==> src/rtl/sram_access_scheduler.sv <==
// sram_access_scheduler
//   Time-shares one external 8-bit SRAM between video fetch (read only),
//   CPU (read/write) and host loader (write only). Every access runs
//   IDLE -> SETUP -> ACCESS (WAIT_STATES cycles) -> DONE -> IDLE.
//   Priority: video, then host if it has been passed over HOST_MAX times by
//   the CPU, then CPU, then host.
// Ports:
//   ck16, rst                      clock, async active-high reset
//   vid_req/addr/ack/rdata         video read channel
//   cpu_req/we/addr/wdata/ack/rdata CPU channel
//   host_req/addr/wdata/ack        host write channel
//   sram_addr/dout/doe/din/we_n    SRAM pins (all outputs registered)
//   busy                           scheduler not in IDLE
module sram_access_scheduler #(
  parameter int AW          = 21,
  parameter int WAIT_STATES = 2,
  parameter int HOST_MAX    = 4
) (
  input  logic          ck16,
  input  logic          rst,
  input  logic          vid_req,
  input  logic [AW-1:0] vid_addr,
  output logic          vid_ack,
  output logic [7:0]    vid_rdata,
  input  logic          cpu_req,
  input  logic          cpu_we,
  input  logic [AW-1:0] cpu_addr,
  input  logic [7:0]    cpu_wdata,
  output logic          cpu_ack,
  output logic [7:0]    cpu_rdata,
  input  logic          host_req,
  input  logic [AW-1:0] host_addr,
  input  logic [7:0]    host_wdata,
  output logic          host_ack,
  output logic [AW-1:0] sram_addr,
  output logic [7:0]    sram_dout,
  output logic          sram_doe,
  input  logic [7:0]    sram_din,
  output logic          sram_we_n,
  output logic          busy
);

  typedef enum logic [1:0] {S_IDLE, S_SETUP, S_ACCESS, S_DONE} state_t;
  typedef enum logic [1:0] {OWN_VID, OWN_CPU, OWN_HOST} owner_t;

  localparam logic [3:0] WS_LAST = 4'(WAIT_STATES - 1);
  localparam logic [3:0] HMAX    = 4'(HOST_MAX);

  state_t     state, state_nx;
  owner_t     owner, grant_owner;
  logic       grant;
  logic       last_access;
  logic       wr;
  logic [3:0] wait_cnt;
  logic [3:0] starve_cnt;

  always_comb begin
    state_nx    = state;
    grant       = 1'b0;
    grant_owner = OWN_VID;
    last_access = (wait_cnt == WS_LAST);
    unique case (state)
      S_IDLE: begin
        if (vid_req) begin
          grant       = 1'b1;
          grant_owner = OWN_VID;
        end else if (host_req && starve_cnt == HMAX) begin
          grant       = 1'b1;
          grant_owner = OWN_HOST;
        end else if (cpu_req) begin
          grant       = 1'b1;
          grant_owner = OWN_CPU;
        end else if (host_req) begin
          grant       = 1'b1;
          grant_owner = OWN_HOST;
        end
        if (grant) state_nx = S_SETUP;
      end
      S_SETUP:  state_nx = S_ACCESS;
      S_ACCESS: if (last_access) state_nx = S_DONE;
      S_DONE:   state_nx = S_IDLE;
    endcase
  end

  always_ff @(posedge ck16 or posedge rst) begin
    if (rst) state <= S_IDLE;
    else     state <= state_nx;
  end

  assign busy = (state != S_IDLE);

  always_ff @(posedge ck16 or posedge rst) begin
    if (rst) begin
      owner      <= OWN_VID;
      wr         <= 1'b0;
      wait_cnt   <= '0;
      starve_cnt <= '0;
      sram_addr  <= '0;
      sram_dout  <= '0;
      sram_doe   <= 1'b0;
      sram_we_n  <= 1'b1;
      vid_ack    <= 1'b0;
      cpu_ack    <= 1'b0;
      host_ack   <= 1'b0;
      vid_rdata  <= '0;
      cpu_rdata  <= '0;
    end else begin
      vid_ack  <= 1'b0;
      cpu_ack  <= 1'b0;
      host_ack <= 1'b0;
      unique case (state)
        S_IDLE: begin
          // Video grants leave the counter alone unless host has gone quiet.
          if (!host_req || (grant && grant_owner == OWN_HOST))
            starve_cnt <= '0;
          else if (grant && grant_owner == OWN_CPU && starve_cnt != HMAX)
            starve_cnt <= starve_cnt + 4'd1;
          if (grant) begin
            owner <= grant_owner;
            case (grant_owner)
              OWN_CPU: begin
                sram_addr <= cpu_addr;
                wr        <= cpu_we;
                sram_doe  <= cpu_we;
                if (cpu_we) sram_dout <= cpu_wdata;
              end
              OWN_HOST: begin
                sram_addr <= host_addr;
                wr        <= 1'b1;
                sram_doe  <= 1'b1;
                sram_dout <= host_wdata;
              end
              default: begin
                sram_addr <= vid_addr;
                wr        <= 1'b0;
                sram_doe  <= 1'b0;
              end
            endcase
          end
        end
        S_SETUP: begin
          wait_cnt <= '0;
          if (wr) sram_we_n <= 1'b0;
        end
        S_ACCESS: begin
          if (last_access) begin
            sram_we_n <= 1'b1;
            case (owner)
              OWN_CPU: begin
                cpu_ack <= 1'b1;
                if (!wr) cpu_rdata <= sram_din;
              end
              OWN_HOST: host_ack <= 1'b1;
              default: begin
                vid_ack   <= 1'b1;
                vid_rdata <= sram_din;
              end
            endcase
          end else begin
            wait_cnt <= wait_cnt + 4'd1;
          end
        end
        S_DONE: sram_doe <= 1'b0;
      endcase
    end
  end

endmodule

==> config.mk <==
export PLATFORM = ihp-sg13g2
export DESIGN_NAME = sram_access_scheduler
export DESIGN_NICKNAME = d
export VERILOG_FILES = /design/src/rtl/sram_access_scheduler.sv
export SDC_FILE = /design/constraint.sdc
export NUM_CORES = 1
export LEC_CHECK = 0
export ABC_AREA = 1
export BUFFER_PORTS_ARGS = -buffer_cell sg13g2_buf_2
export CELL_PAD_IN_SITES_DETAIL_PLACEMENT = 1
export CELL_PAD_IN_SITES_GLOBAL_PLACEMENT = 2
export CORE_ASPECT_RATIO = 1.25
export CORE_MARGIN = 22
export CORE_UTILIZATION = 30
export DETAILED_ROUTE_END_ITERATION = 8
export GPL_ROUTABILITY_DRIVEN = 0
export PLACE_DENSITY = 0.82
export SETUP_SLACK_MARGIN = 0.15
export SLEW_MARGIN = 10
export SYNTH_ARGS = -nofsm -noshare
export SYNTH_HDL_FRONTEND = slang
export SYNTH_SLANG_ARGS = --single-unit
==> constraint.sdc <==
create_clock -name ck16 -period 1.6 [get_ports ck16]
set_input_delay 0.08 -clock ck16 [delete_from_list [all_inputs] [get_ports ck16]]
set_output_delay 0.08 -clock ck16 [all_outputs]
set_load 0.03 [all_outputs]
# After elaboration in Yosys (flattened, before gate mapping)

Index checks and enable logic that the tools add are counted.
Widths: inputs -> output; s select.

Output and inout port bits: 51
Flip-flop bits (word level): 63

Equal/unequal tests: 16
$add $sub $neg: 2
Multiplexer cells: 36
Bitwise gates (word level): 2
Reductions and logical operators: 22

Operators by type and width:

| cell                | number |
|---|---|
| $pmux 21 s2         | 1 |
| $mux 1              | 18 |
| $pmux 8 s2          | 1 |
| $mux 2              | 7 |
| $mux 4              | 3 |
| $ne 2x2->1 const B  | 6 |
| $reduce_and 2->1    | 5 |
| $reduce_bool 2->1   | 5 |
| $add 4x1->4 const B | 2 |
| $eq 2x2->1 const B  | 4 |
| $mux 8              | 1 |
| $pmux 2 s4          | 1 |
| $pmux 4 s2          | 1 |
| $reduce_and 4->1    | 2 |
| $eq 2x1->1 const B  | 3 |
| $pmux 1 s2          | 3 |
| $reduce_and 3->1    | 2 |
| $eq 4x1->1 const B  | 1 |
| $eq 4x3->1 const B  | 1 |
| $logic_and 1x1->1   | 4 |
| $ne 4x3->1 const B  | 1 |
| $logic_not 2->1     | 1 |
| $not 1->1           | 2 |
| $reduce_or 2->1     | 1 |
| other kinds (2)     | 2 |

# Longest topological paths before layout

Gate-level depths: netlist of the first run.

Word-level depth: 10
Gate-level depth with buffers: 11
Depth with buffers taken out: 9

# Least setup slack after synthesis of the first run

No wires, ideal clock.

Path type: reg2reg
Start: reg state[1]
End: reg sram_addr[10]
Data arrival time: 909 ps
Buffers on the path: 1
Path slack: 573 ps
Period minus slack after synthesis: 1027 ps
Cell stages (with the launch flop): 9
Cells stage by stage: dfrbpq_1 inv_1 nand2_2 nor2_2 buf_1 nand4_1 nand3_1 nand2_1 nand2_1

Word-level cells in the longest chain between the ends: 4
Elaborated cells on any way between the ends: 7
Those cells by class: 2 x eq/ne; 3 x mux; 2 x reduce/logical

Ends and longest elaborated chain:

| what                                            | line    | source |
|---|---|---|
| from (decl)                                     | 49      | `state_t state, state_nx;` |
| from (signal assigned)                          | 87      | `else state <= state_nx;` |
| $logic_not 2->1 (*)                             | 62, 111 |  |
| $mux 2                                          | 62      | `unique case (state)` |
| $eq 2x2->1 / $eq 2x1->1 (equally long branches) | 120     | `case (grant_owner)` |
| $pmux 21 s2                                     | 120     |  |
| to (signal assigned)                            | 122     | `sram_addr <= cpu_addr;` |
| to (signal assigned)                            | 128     | `sram_addr <= host_addr;` |
| to (signal assigned)                            | 134     | `sram_addr <= vid_addr;` |
| to (decl)                                       | 35      | `output logic [AW-1:0] sram_addr,` |

Mark *: on every way between the ends. The rest lies on a longest branch, timed or not.
A chain may end at the register's enable or synchronous reset.

# Worst setup path after layout of the first run

Start: reg state[1]
End: reg sram_addr[9]

The elaborated chain is that of the path after synthesis.

==> out/metrics.csv, run 1 <==
stage,metric,value,unit
timing,Final WS setup,0.302,ns
global_routing,total gr overflow,0,
detailed_routing,DR WL/cell,28.7,um
finish,Util after Layout,0.424,
global_routing,antenna violations before repair,0,
timing,max-fanout violation count,1,
placed_design,IO Port Bufs,143,
die,Rows,41,
yosys,cells after synthesis,407,
critical_path,critical path data required time,1.77,ns
critical_path,CP Class,reg2reg,
yosys,Yosys warnings,1,
placed_design,post-DP HPWL,14.2,mm
yosys,main area contributors after synthesis,"dfrbpq_1, nand2_1, nand3_1, o21ai_1, nand4_1",
timing,relative slew slack,0.815,
finish,ratio of cells with drive above 1 in the final layout,0.286,
timing,final hold vios,0,
die,tap cells,0,
detailed_routing,via count,3343,
clock_network,Longest Clk Path Bufs,2,
worst_hold_path,Hold Crit Class,in2reg,
power,Power Density,934,nW/um^2
die,Initial Util,0.304,
global_routing,vias in the first global route,3602,
yosys,"Seq/Total Area, Yosys",0.525,
detailed_routing,DRC viols,0,
die,Die Width,169,um
finish,P&R area growth vs syn,39.5,%
yosys,#FFs+latches synth,63,
clock_network,CTS Buf Count,17,
yosys,Netlist cell types,21,
critical_path,Critical Path End Type,flip-flop,
timing,Setup Skew,0.00962,ns
timing,part of the cycle the worst path needs,0.811,
die,Die ar.,33900,um^2
die,Top Ports,144,
detailed_routing,initial DRC count,157,
yosys,"Net Count, Synth",500,
run_status,status,"complete, but fails checks",
finish,layout net count,691,
die,Die Y,201,um
yosys,biggest area consumer among synthesized cells,dfrbpq_1,
clock_network,clk root buf,buf_8,
clock_network,CTS Sinks,63,
critical_path,CP Max Fanout,8,
die,core area,19300,um^2
critical_path,Worst Setup Start Kind,flip-flop,
global_routing,pin count of the biggest net entering global routing,17,
global_routing,first-pass GRT wire length,25.7,mm
detailed_routing,vias per cell,5.60,
critical_path,Worst EP arrival,1.47,ns
detailed_routing,Post-Route WL,17.1,mm
timing,Max Slew Vio Count,0,
clock_network,clock slew at reported path FFs,0.03,ns
global_routing,Global Route Usage Sum,0.0686,
yosys,mean post-synth cell area,14.4,um^2
power,Pleak,692,nW
timing,tightest hold margin,0.0311,ns
timing,Final Setup Violations,0,
power,VDD IR-drop max,29.8,mV
placed_design,Setup WS pre-CTS,0.292,ns
detailed_routing,DRT Pass-1 Iters,4,
finish,diodes inserted,0,
clock_network,TritonCTS clock tree,done,
placed_design,Placed Area,7310,um^2
run_status,failing checks,max-fanout violations,
finish,post-route cell area,8200,um^2
timing,minimum clock period,1.30,ns
yosys,share of the synthesized area in the top cell type,0.525,
flow_run,total of max-cap violations,0,
timing,Slew @ Worst Pin,0.464,ns
finish,filler instances,1417,
timing,Max Freq,771,MHz
timing,setup TNS,0,ns
detailed_routing,Final ANT Viol Nets,0,
yosys,post-synthesis cell area,5880,um^2
clock_network,Clock Latency Late Sink,0.29,ns
clock_network,H-tree level count,4,
timing,unrepaired setup endpoints after global routing,false,
-- logic make-up (layout without fill, tap and decap cells) --
logic type,count (synthesis),in the layout,synth area share
xor gates and xnor gates,2,2,0.00494
buffers and inverters,59,249,0.0648
DFF,63,63,0.525
and+or+nand+nor,245,245,0.345
AOI/OAI and AO/OA,38,38,0.0599
-- critical path, stage by stage (launching register included) --
cell and delay (ns):
dfrbpq_1 0.19, inv_1 0.06, nand2_2 0.10, nor3_2 0.18, buf_1 0.19, buf_1 0.19, nand3_1 0.11, nand3_1 0.06
nand2_1 0.07, nand2_1 0.04
-- final timing paths --
kind | cells after the start | slack [ns] | startpoint | end
setup / recovery | 9 | 0.30 | state[1] | sram_addr[9]
min in group asynchronous | 2 | 0.07 | rst | vid_ack
setup reg to reg | 9 | 0.30 | state[1] | sram_addr[9]
max in group asynchronous | 4 | 0.98 | rst | sram_dout[6]
hold reg to reg | 2 | 0.29 | sram_addr[4] | sram_addr[4]
hold / removal | 3 | 0.03 | host_req | starve_cnt[0]
-- placed cells by master (no fill, tap or decap), drive strengths merged --
master	count
a21o	1
a21oi	3
a22oi	2
and3	1
buf	205
dfrbpq	63
dlygate4sd3	8
inv	36
nand2	146
nand2b	1
nand3	58
nand4	22
nor2	9
nor2b	3
nor3	5
o21ai	32
xnor2	2
-- flip-flops by register name, indices dropped and copies added (netlist names) --
| name | cells |
|---|---|
| sram_addr | 21 |
| cpu_rdata | 8 |
| sram_dout | 8 |
| vid_rdata | 8 |
| starve_cnt | 4 |
| wait_cnt | 4 |
| owner | 2 |
| state | 2 |
| cpu_ack | 1 |
| host_ack | 1 |
| sram_doe | 1 |
| sram_we_n | 1 |
| vid_ack | 1 |
| wr | 1 |
-- Yosys cell counts, drive strengths merged --
cell type / instances
a21o: 1
a21oi: 3
a22oi: 2
and3: 1
buf: 24
dfrbpq: 63
inv: 35
nand2: 146
nand2b: 1
nand3: 58
nand4: 22
nor2: 9
nor2b: 3
nor3: 5
o21ai: 32
xnor2: 2
-- metrics by stage --
| step | total power [W] | std cells |
|---|---|---|
| after global placement | 0.00557 | 571 |
| after global routing | 0.00803 | 597 |
| after floorplan | 0.00471 | 407 |
| after CTS | 0.00775 | 597 |
| after detailed placement | 0.00565 | 571 |
| final | 0.00766 | 597 |
-- metal layers --
metal / up-vias / wire length (um) / global-route usage
Metal4: 0 / 155 / 0
Metal1: 1769 / - / -
Metal5: - / 0 / 0
Metal3: 22 / 7070 / 0.100
Metal2: 1552 / 9880 / 0.185
-- layout make-up --
type,count,area (um^2),share of cell area
multi-input cells,285,2410,0.294
clock inverters,1,5.44,0.000664
inverters,35,191,0.0232
flip-flops and latches,63,3090,0.376
repair buffers,196,1760,0.214
clock buffers,17,749,0.0914
-- timing repair --
| action | 4_1_cts | 5_1_grt |
|---|---|---|
| setup endpoints to repair | 0 | 2 |
| hold buffers | 8 | 0 |
| resized for setup | 0 | 1 |
| endpoints found under the hold margin | 16 | 0 |
| setup buffers | 0 | 0 |
-- power breakdown --
group,total (W),internal [W],switching [W]
Combinational,0.00223,0.000780,0.00145
Clock,0.00205,0.00149,0.000555
Sequential,0.00337,0.00311,0.000264
Note: power is estimated with default switching activity, not from simulation.
==> run 2, diff against run 1 <==
--- a/config.mk
+++ b/config.mk
@@ -11,10 +11,10 @@
 export CELL_PAD_IN_SITES_GLOBAL_PLACEMENT = 2
 export CORE_ASPECT_RATIO = 1.25
 export CORE_MARGIN = 22
-export CORE_UTILIZATION = 30
+export CORE_UTILIZATION = 27
 export DETAILED_ROUTE_END_ITERATION = 8
 export GPL_ROUTABILITY_DRIVEN = 0
-export PLACE_DENSITY = 0.82
+export PLACE_DENSITY = 0.78
 export SETUP_SLACK_MARGIN = 0.15
 export SLEW_MARGIN = 10
 export SYNTH_ARGS = -nofsm -noshare
==> constraint.sdc (replaced) <==
create_clock -name ck16 -period 1.1 [get_ports ck16]
set_input_delay 0.055 -clock ck16 [delete_from_list [all_inputs] [get_ports ck16]]
set_output_delay 0.055 -clock ck16 [all_outputs]
set_load 0.03 [all_outputs]
==> run 2 against run 1 <==
Against the previous run: the flow still finishes with violations (max-fanout violations); utilization up 0.68 points; die area up 8.4%; cell count up 11%; sequential share of layout area down 4.0 points; combinational power up 72%; non-clock buffer count up 50; highest routed layer unchanged.
==> out/metrics.csv, run 2 (synthesis gave the netlist of run 1 again) <==
stage,metric,value,unit,change
detailed_routing,DR WL/cell,27.4,um,-4.5%
global_routing,pin count of the biggest net entering global routing,17,,unchanged
finish,filler instances,1537,,+8.5%
timing,final hold vios,0,,unchanged
power,Logic pwr share,0.321,,+0.029
detailed_routing,Final ANT Viol Nets,0,,unchanged
clock_network,Clock Latency Late Sink,0.30,ns,about the same
timing,Slew @ Worst Pin,0.227,ns,-0.237 ns
power,Clock power frac,0.268,,about the same
finish,ratio of cells with drive above 1 in the final layout,0.386,,+0.0993
critical_path,Critical Path End Type,flip-flop,,
critical_path,CP most frequent cell,nand2_2,,
timing,part of the cycle the worst path needs,0.983,,+0.172
power,Power Density,1300,nW/um^2,+39%
die,Rows,43,,+4.9%
placed_design,post-DP HPWL,14.3,mm,+0.72%
finish,Largest Register,sram_addr,,
timing,Max Slew Vio Count,0,,unchanged
clock_network,clk root buf,buf_8,,
power,Net Switching,0.00355,W,+56%
worst_hold_path,Hold Crit Class,in2reg,,
critical_path,"critical path, cell by cell",inv_4 > nand2_2 > nor2_2 > buf_2 > nor2b_2 > nand2_2 > nand2_2 > nand2_1 > nand2_1,,
timing,relative slew slack,0.910,,+0.0946
die,Die Y,209,um,+4.2%
detailed_routing,initial DRC count,113,,-28%
detailed_routing,vias per cell,5.36,,-4.3%
global_routing,Global Route Usage Sum,0.0670,,-0.00163
timing,Setup Skew,0.00702,ns,-0.00259 ns
critical_path,CP Max Fanout,8,,unchanged
power,Int Power,0.00839,W,+56%
critical_path,critical path data required time,1.27,ns,-0.50 ns
clock_network,CTS Buf Count,17,,unchanged
finish,diodes inserted,0,,unchanged
die,tap cells,0,,unchanged
clock_network,TritonCTS clock tree,done,,
finish,Largest register FFs,21,,unchanged
finish,final cell count without fillers,661,,+11%
die,Die Width,176,um,+4.0%
power,VDD IR-drop max,21.7,mV,-27%
clock_network,H-tree level count,4,,unchanged
timing,minimum clock period,1.08,ns,-0.217 ns
run_status,status,"complete, but fails checks",,
timing,Max Freq,925,MHz,+20%
die,Die ar.,36800,um^2,+8.4%
global_routing,antenna violations before repair,0,,unchanged
finish,most frequent cells in the layout,"buf_2, nand2_1, buf_1, nand3_1, dfrbpq_1",,
detailed_routing,DRC viols,0,,unchanged
detailed_routing,DRT Pass-1 Iters,4,,unchanged
clock_network,clock slew at reported path FFs,0.03,ns,about the same
finish,"commonest non-fill, non-tap cell in the layout",buf_2,,
critical_path,WP buf/inv,2,,-1
finish,layout net count,741,,+7.2%
clock_network,Longest Clk Path Bufs,2,,unchanged
detailed_routing,Metal4 routed wirelength,71,um,-54%
flow_run,total of max-cap violations,0,,unchanged
global_routing,total gr overflow,0,,unchanged
global_routing,first-pass GRT wire length,27.5,mm,+6.8%
finish,P&R area growth vs syn,56.6,%,
critical_path,Worst path max stage delay,0.19,ns,about the same
clock_network,CTS Sinks,63,,unchanged
critical_path,Worst Setup Start Kind,flip-flop,,
timing,unrepaired setup endpoints after global routing,true,,
critical_path,"CP delay by family, top",simple AND/OR/NAND/NOR gates,,
timing,max-fanout violation count,1,,unchanged
detailed_routing,Post-Route WL,18.1,mm,+5.7%
timing,tightest hold margin,0.0108,ns,-0.0203 ns
critical_path,CP max-delay cell,dfrbpq_2,,
detailed_routing,wl on Metal2,10.1,mm,+2.5%
power,Pleak,768,nW,+11%
power,Power Total,0.0119,W,+56%
die,Initial Util,0.275,,-0.0289
detailed_routing,Metal3 WL,7.88,mm,+11%
power,Sw Share,0.297,,+0.000806
detailed_routing,via count,3542,,+6.0%
die,Top Ports,144,,unchanged
die,core area,21400,um^2,+11%
power,part of the power in registers,0.411,,-0.030
run_status,failing checks,max-fanout violations,,
global_routing,vias in the first global route,3875,,+7.6%
placed_design,IO Port Bufs,143,,unchanged
placed_design,Setup WS pre-CTS,-0.0642,ns,-0.356 ns
critical_path,Worst EP arrival,1.26,ns,-0.21 ns
timing,Final WS setup,0.0189,ns,-0.283 ns
critical_path,CP Class,reg2reg,,
timing,Final Setup Violations,0,,unchanged
placed_design,Placed Instances,582,,+1.9%
==> run 2: cell count changes in the layout (fill, tap and decap cells not counted), sizes merged <==
cell / change
dlygate4sd3: +1
buf: +63
==> run 2: routing by layer <==
| layer | global-route usage | part of all wire | up-vias |
|---|---|---|---|
| Metal1 | - | - | 1883 |
| Metal2 | 0.169 | 0.56 | 1637 |
| Metal3 | 0.105 | 0.44 | 22 |
| Metal4 | 0 | 0.0039 | 0 |
| Metal5 | 0 | 0 | - |
==> run 2: cell type report <==
type                            instances  area (um^2)  share of cell area
Inverter                               35          209              0.0227
Timing Repair Buffer                  246         2540               0.276
Sequential cell                        63         3100               0.336
Clock inverter                          1         5.44            0.000591
Multi-Input combinational cell        285         2500               0.272
Clock buffer                           31          851              0.0924
==> run 2: worst paths after layout <==
kind	cells after the start	slack [ns]	start	endpoint
max reg2reg	9	0.02	state[1]	sram_dout[1]
max in group asynchronous	4	0.68	rst	starve_cnt[2]
min in group asynchronous	2	0.05	rst	sram_addr[10]
max	9	0.02	state[1]	sram_dout[1]
min	3	0.01	host_req	starve_cnt[0]
min reg2reg	2	0.29	cpu_rdata[4]	cpu_rdata[4]
==> run 2: metrics by stage <==
step,utilization,setup TNS [ns],cell area [um^2]
after global placement,0.351,-0.0458,7500
final,0.431,0,9210
after CTS,0.423,0,9050
after global routing,0.431,-1.52,9210
after floorplan,-,0,5930
after detailed placement,0.351,-0.528,7500
==> run 2: what timing repair did <==
| action | CTS | global route |
|---|---|---|
| endpoints found under the setup margin | 56 | 59 |
| resized for setup | 50 | 25 |
| hold buffers | 9 | 0 |
| pin swaps | 27 | 18 |
| gates cloned | 0 | 0 |
| setup buffers | 30 | 8 |
| endpoints found under the hold margin | 17 | 0 |
==> run 2: power groups by stage <==
stage	Clock (W)	Combinational [W]	Sequential, W
after CTS	0.00325	0.00372	0.00492
after global placement	0	0.00330	0.00489
after detailed placement	0	0.00336	0.00492
after global routing	0.00338	0.00421	0.00500
after floorplan	0	0.00131	0.00557
final	0.00320	0.00383	0.00491
==> run 2: worst register-to-register path, stage by stage, from the launching register on <==
cell and delay, ns:
dfrbpq_2 0.19, inv_4 0.03, nand2_2 0.08, nor2_2 0.09, buf_2 0.10, nor2b_2 0.13
nand2_2 0.10, nand2_2 0.11, nand2_1 0.08, nand2_1 0.04
==> run 3, diff against run 2 <==
--- a/config.mk
+++ b/config.mk
@@ -7,7 +7,7 @@
 export LEC_CHECK = 0
 export ABC_AREA = 1
 export BUFFER_PORTS_ARGS = -buffer_cell sg13g2_buf_2
-export CELL_PAD_IN_SITES_DETAIL_PLACEMENT = 1
+export CELL_PAD_IN_SITES_DETAIL_PLACEMENT = 2
 export CELL_PAD_IN_SITES_GLOBAL_PLACEMENT = 2
 export CORE_ASPECT_RATIO = 1.25
 export CORE_MARGIN = 22
@@ -16,7 +16,7 @@
 export GPL_ROUTABILITY_DRIVEN = 0
 export PLACE_DENSITY = 0.78
 export SETUP_SLACK_MARGIN = 0.15
-export SLEW_MARGIN = 10
+export SLEW_MARGIN = 20
 export SYNTH_ARGS = -nofsm -noshare
 export SYNTH_HDL_FRONTEND = slang
 export SYNTH_SLANG_ARGS = --single-unit
==> run 3 against run 2 <==
Against the previous run: the flow finishes with violations (max-fanout violations, negative setup slack); total power rose by 4.0%; combinational power increased by 10%; via count grew 4.8%; register-to-register slack got worse by 0.05 ns; cell area increased by 2.6%; utilization up 1.1 points; die area did not move; sequential power is 1% higher; fmax decreased by 4.2%; critical path type unchanged; largest cell class unchanged.
==> out/metrics.csv, run 3 (synthesis gave the netlist of run 1 again) <==
stage,metric,value,unit,change
run_status,status,"complete, but fails checks",,
run_status,failing checks,"max-fanout violations, negative setup slack",,
detailed_routing,vias per cell,5.56,,+3.7%
timing,Final Setup Violations,2,,+2
critical_path,CP Max Fanout,7,,-1
clock_network,CTS Sinks,63,,unchanged
clock_network,Clock Latency Late Sink,0.30,ns,about the same
finish,P&R area growth vs syn,60.7,%,
global_routing,first-pass GRT wire length,30.3,mm,+10%
placed_design,Setup WS pre-CTS,-0.0468,ns,+0.0175 ns
placed_design,Placed Instances,582,,unchanged
finish,ratio of cells with drive above 1 in the final layout,0.436,,+0.0498
placed_design,post-DP HPWL,15.1,mm,+6.1%
power,Int Power,0.00860,W,+2.5%
die,Top Ports,144,,unchanged
power,part of the power in registers,0.399,,-0.012
timing,Max Freq,886,MHz,-4.2%
finish,final cell count without fillers,668,,+1.1%
power,Logic pwr share,0.340,,+0.019
critical_path,WP buf/inv,4,,+2
global_routing,total gr overflow,0,,unchanged
die,Initial Util,0.275,,unchanged
die,Die ar.,36800,um^2,unchanged
finish,"commonest non-fill, non-tap cell in the layout",buf_2,,
die,Rows,43,,unchanged
critical_path,Worst EP arrival,1.30,ns,+0.04 ns
critical_path,Critical Path End Type,flip-flop,,
timing,setup TNS,-0.0440,ns,-0.0440 ns
timing,minimum clock period,1.13,ns,+0.0472 ns
critical_path,Worst Setup Start Kind,flip-flop,,
clock_network,clk root buf,buf_8,,
global_routing,grt Metal2 use,0.198,,+0.0288
global_routing,vias in the first global route,4071,,+5.1%
die,Die Width,176,um,unchanged
critical_path,critical path data required time,1.27,ns,about the same
global_routing,GR Layer Usage Metal4,0.000972,,+0.000972
critical_path,CP most frequent cell,nand2_1,,
finish,layout net count,748,,+0.94%
timing,tightest hold margin,0.0187,ns,+0.00794 ns
global_routing,Global Route Usage Sum,0.0743,,+0.00735
critical_path,CP max-delay cell,dfrbpq_2,,
worst_hold_path,hold depth,5,,+2
critical_path,Worst path max stage delay,0.19,ns,about the same
detailed_routing,via count,3712,,+4.8%
clock_network,H-tree level count,4,,unchanged
placed_design,IO Port Bufs,143,,unchanged
worst_hold_path,Hold Crit Class,in2reg,,
critical_path,Reg2Reg Depth,10,,+1
detailed_routing,DRC viols,0,,unchanged
die,core area,21400,um^2,unchanged
clock_network,clock slew at reported path FFs,0.03,ns,about the same
finish,Largest register FFs,21,,unchanged
power,VDD IR-drop max,23.6,mV,+8.4%
global_routing,grt peak-use layer,Metal2,,
detailed_routing,Post-Route WL,20.8,mm,+15%
timing,Max Slew Vio Count,0,,unchanged
timing,Slew @ Worst Pin,0.208,ns,-0.0189 ns
timing,final hold vios,0,,unchanged
critical_path,"critical path, cell by cell",inv_2 > nand2_2 > nor2_2 > buf_2 > buf_8 > buf_16 > nand4_1 > nand3_1 > nand2_1 > nand2_1,,
finish,diodes inserted,0,,unchanged
flow_run,total of max-cap violations,0,,unchanged
clock_network,TritonCTS clock tree,done,,
timing,relative slew slack,0.917,,+0.00756
critical_path,CP Class,reg2reg,,
critical_path,cell depth of the worst setup path,10,,+1
detailed_routing,initial DRC count,173,,+53%
power,Clock power frac,0.260,,-0.008
power,Sw Share,0.308,,+0.0104
detailed_routing,DR WL/cell,31.1,um,+14%
timing,Setup Skew,0.0128,ns,+0.00582 ns
global_routing,antenna violations before repair,0,,unchanged
power,Pleak,808,nW,+5.2%
timing,Final WS setup,-0.0283,ns,-0.0472 ns
timing,part of the cycle the worst path needs,1.03,,+0.0429
finish,filler instances,1430,,-7.0%
power,Net Switching,0.00383,W,+7.7%
critical_path,"CP delay by family, top",simple AND/OR/NAND/NOR gates,,
die,Die Y,209,um,unchanged
finish,most frequent cells in the layout,"buf_2, nand2_1, nand3_1, buf_1, dfrbpq_1",,
die,tap cells,0,,unchanged
finish,Largest Register,sram_addr,,
timing,unrepaired setup endpoints after global routing,true,,
clock_network,CTS Buf Count,17,,unchanged
global_routing,Metal3 usage,0.108,,+0.00283
detailed_routing,DRT Pass-1 Iters,4,,unchanged
timing,max-fanout violation count,1,,unchanged
detailed_routing,Final ANT Viol Nets,0,,unchanged
clock_network,Longest Clk Path Bufs,2,,unchanged
power,Power Density,1320,nW/um^2,+1.4%
global_routing,pin count of the biggest net entering global routing,17,,unchanged
## run 3: cell types whose count changed in the layout (fill, tap and decap cells not counted), sizes merged
cell,change
buf,+7
## run 3: path summary, 6_finish.rpt
kind / from / end / slack (ns)
setup / recovery: state[0] / sram_addr[5] / -0.03
hold / removal: cpu_wdata[7] / sram_dout[7] / 0.02
setup reg to reg: state[0] / sram_addr[5] / -0.03
hold reg to reg: sram_addr[17] / sram_addr[17] / 0.29
max in group asynchronous: rst / sram_addr[0] / 0.69
min in group asynchronous: rst / sram_addr[11] / 0.04
## run 3: stage by stage
step,power (W),utilization,cell area [um^2]
after floorplan,0.00688,-,5930
after global placement,0.00819,0.351,7500
after detailed placement,0.00834,0.351,7500
after CTS,0.0121,0.426,9100
after global routing,0.0130,0.442,9450
final,0.0124,0.442,9450
## run 3: cell type report
cell class	instances	area [um^2]	area share
sequential	63	3100	0.328
timing repair buffer	253	2690	0.284
multi-input combinational	285	2580	0.273
clock buffer	31	851	0.0901
inverter	35	221	0.0234
clock inverter	1	5.44	0.000576
## run 3: worst reg2reg max path: stages (launching register included)
cell	delay, ns
dfrbpq_2	0.19
inv_2	0.03
nand2_2	0.08
nor2_2	0.10
buf_2	0.12
buf_8	0.09
buf_16	0.07
nand4_1	0.13
nand3_1	0.09
nand2_1	0.08
nand2_1	0.05
## run 3: power by group through the flow
stage / sequential (W) / combinational (W) / clock, W
3_3_place_gp: 0.00489 / 0.00330 / 0
6_report: 0.00496 / 0.00423 / 0.00323
2_1_floorplan: 0.00557 / 0.00131 / 0
5_1_grt: 0.00505 / 0.00459 / 0.00340
4_1_cts: 0.00493 / 0.00388 / 0.00327
3_5_place_dp: 0.00493 / 0.00341 / 0
## run 3: timing repair
action                                 4_1_cts  5_1_grt
gates resized for setup                     68       54
setup buffers                               30       15
pin swaps                                   37       37
setup endpoints to repair                   56       60
endpoints found under the hold margin       17        0
hold buffers                                 9        0
## run 3: layer usage
layer | vias up | wire [um]
Metal5 | - | 0
Metal4 | 0 | 196
Metal3 | 30 | 8410
Metal2 | 1784 | 12200
Metal1 | 1898 | -
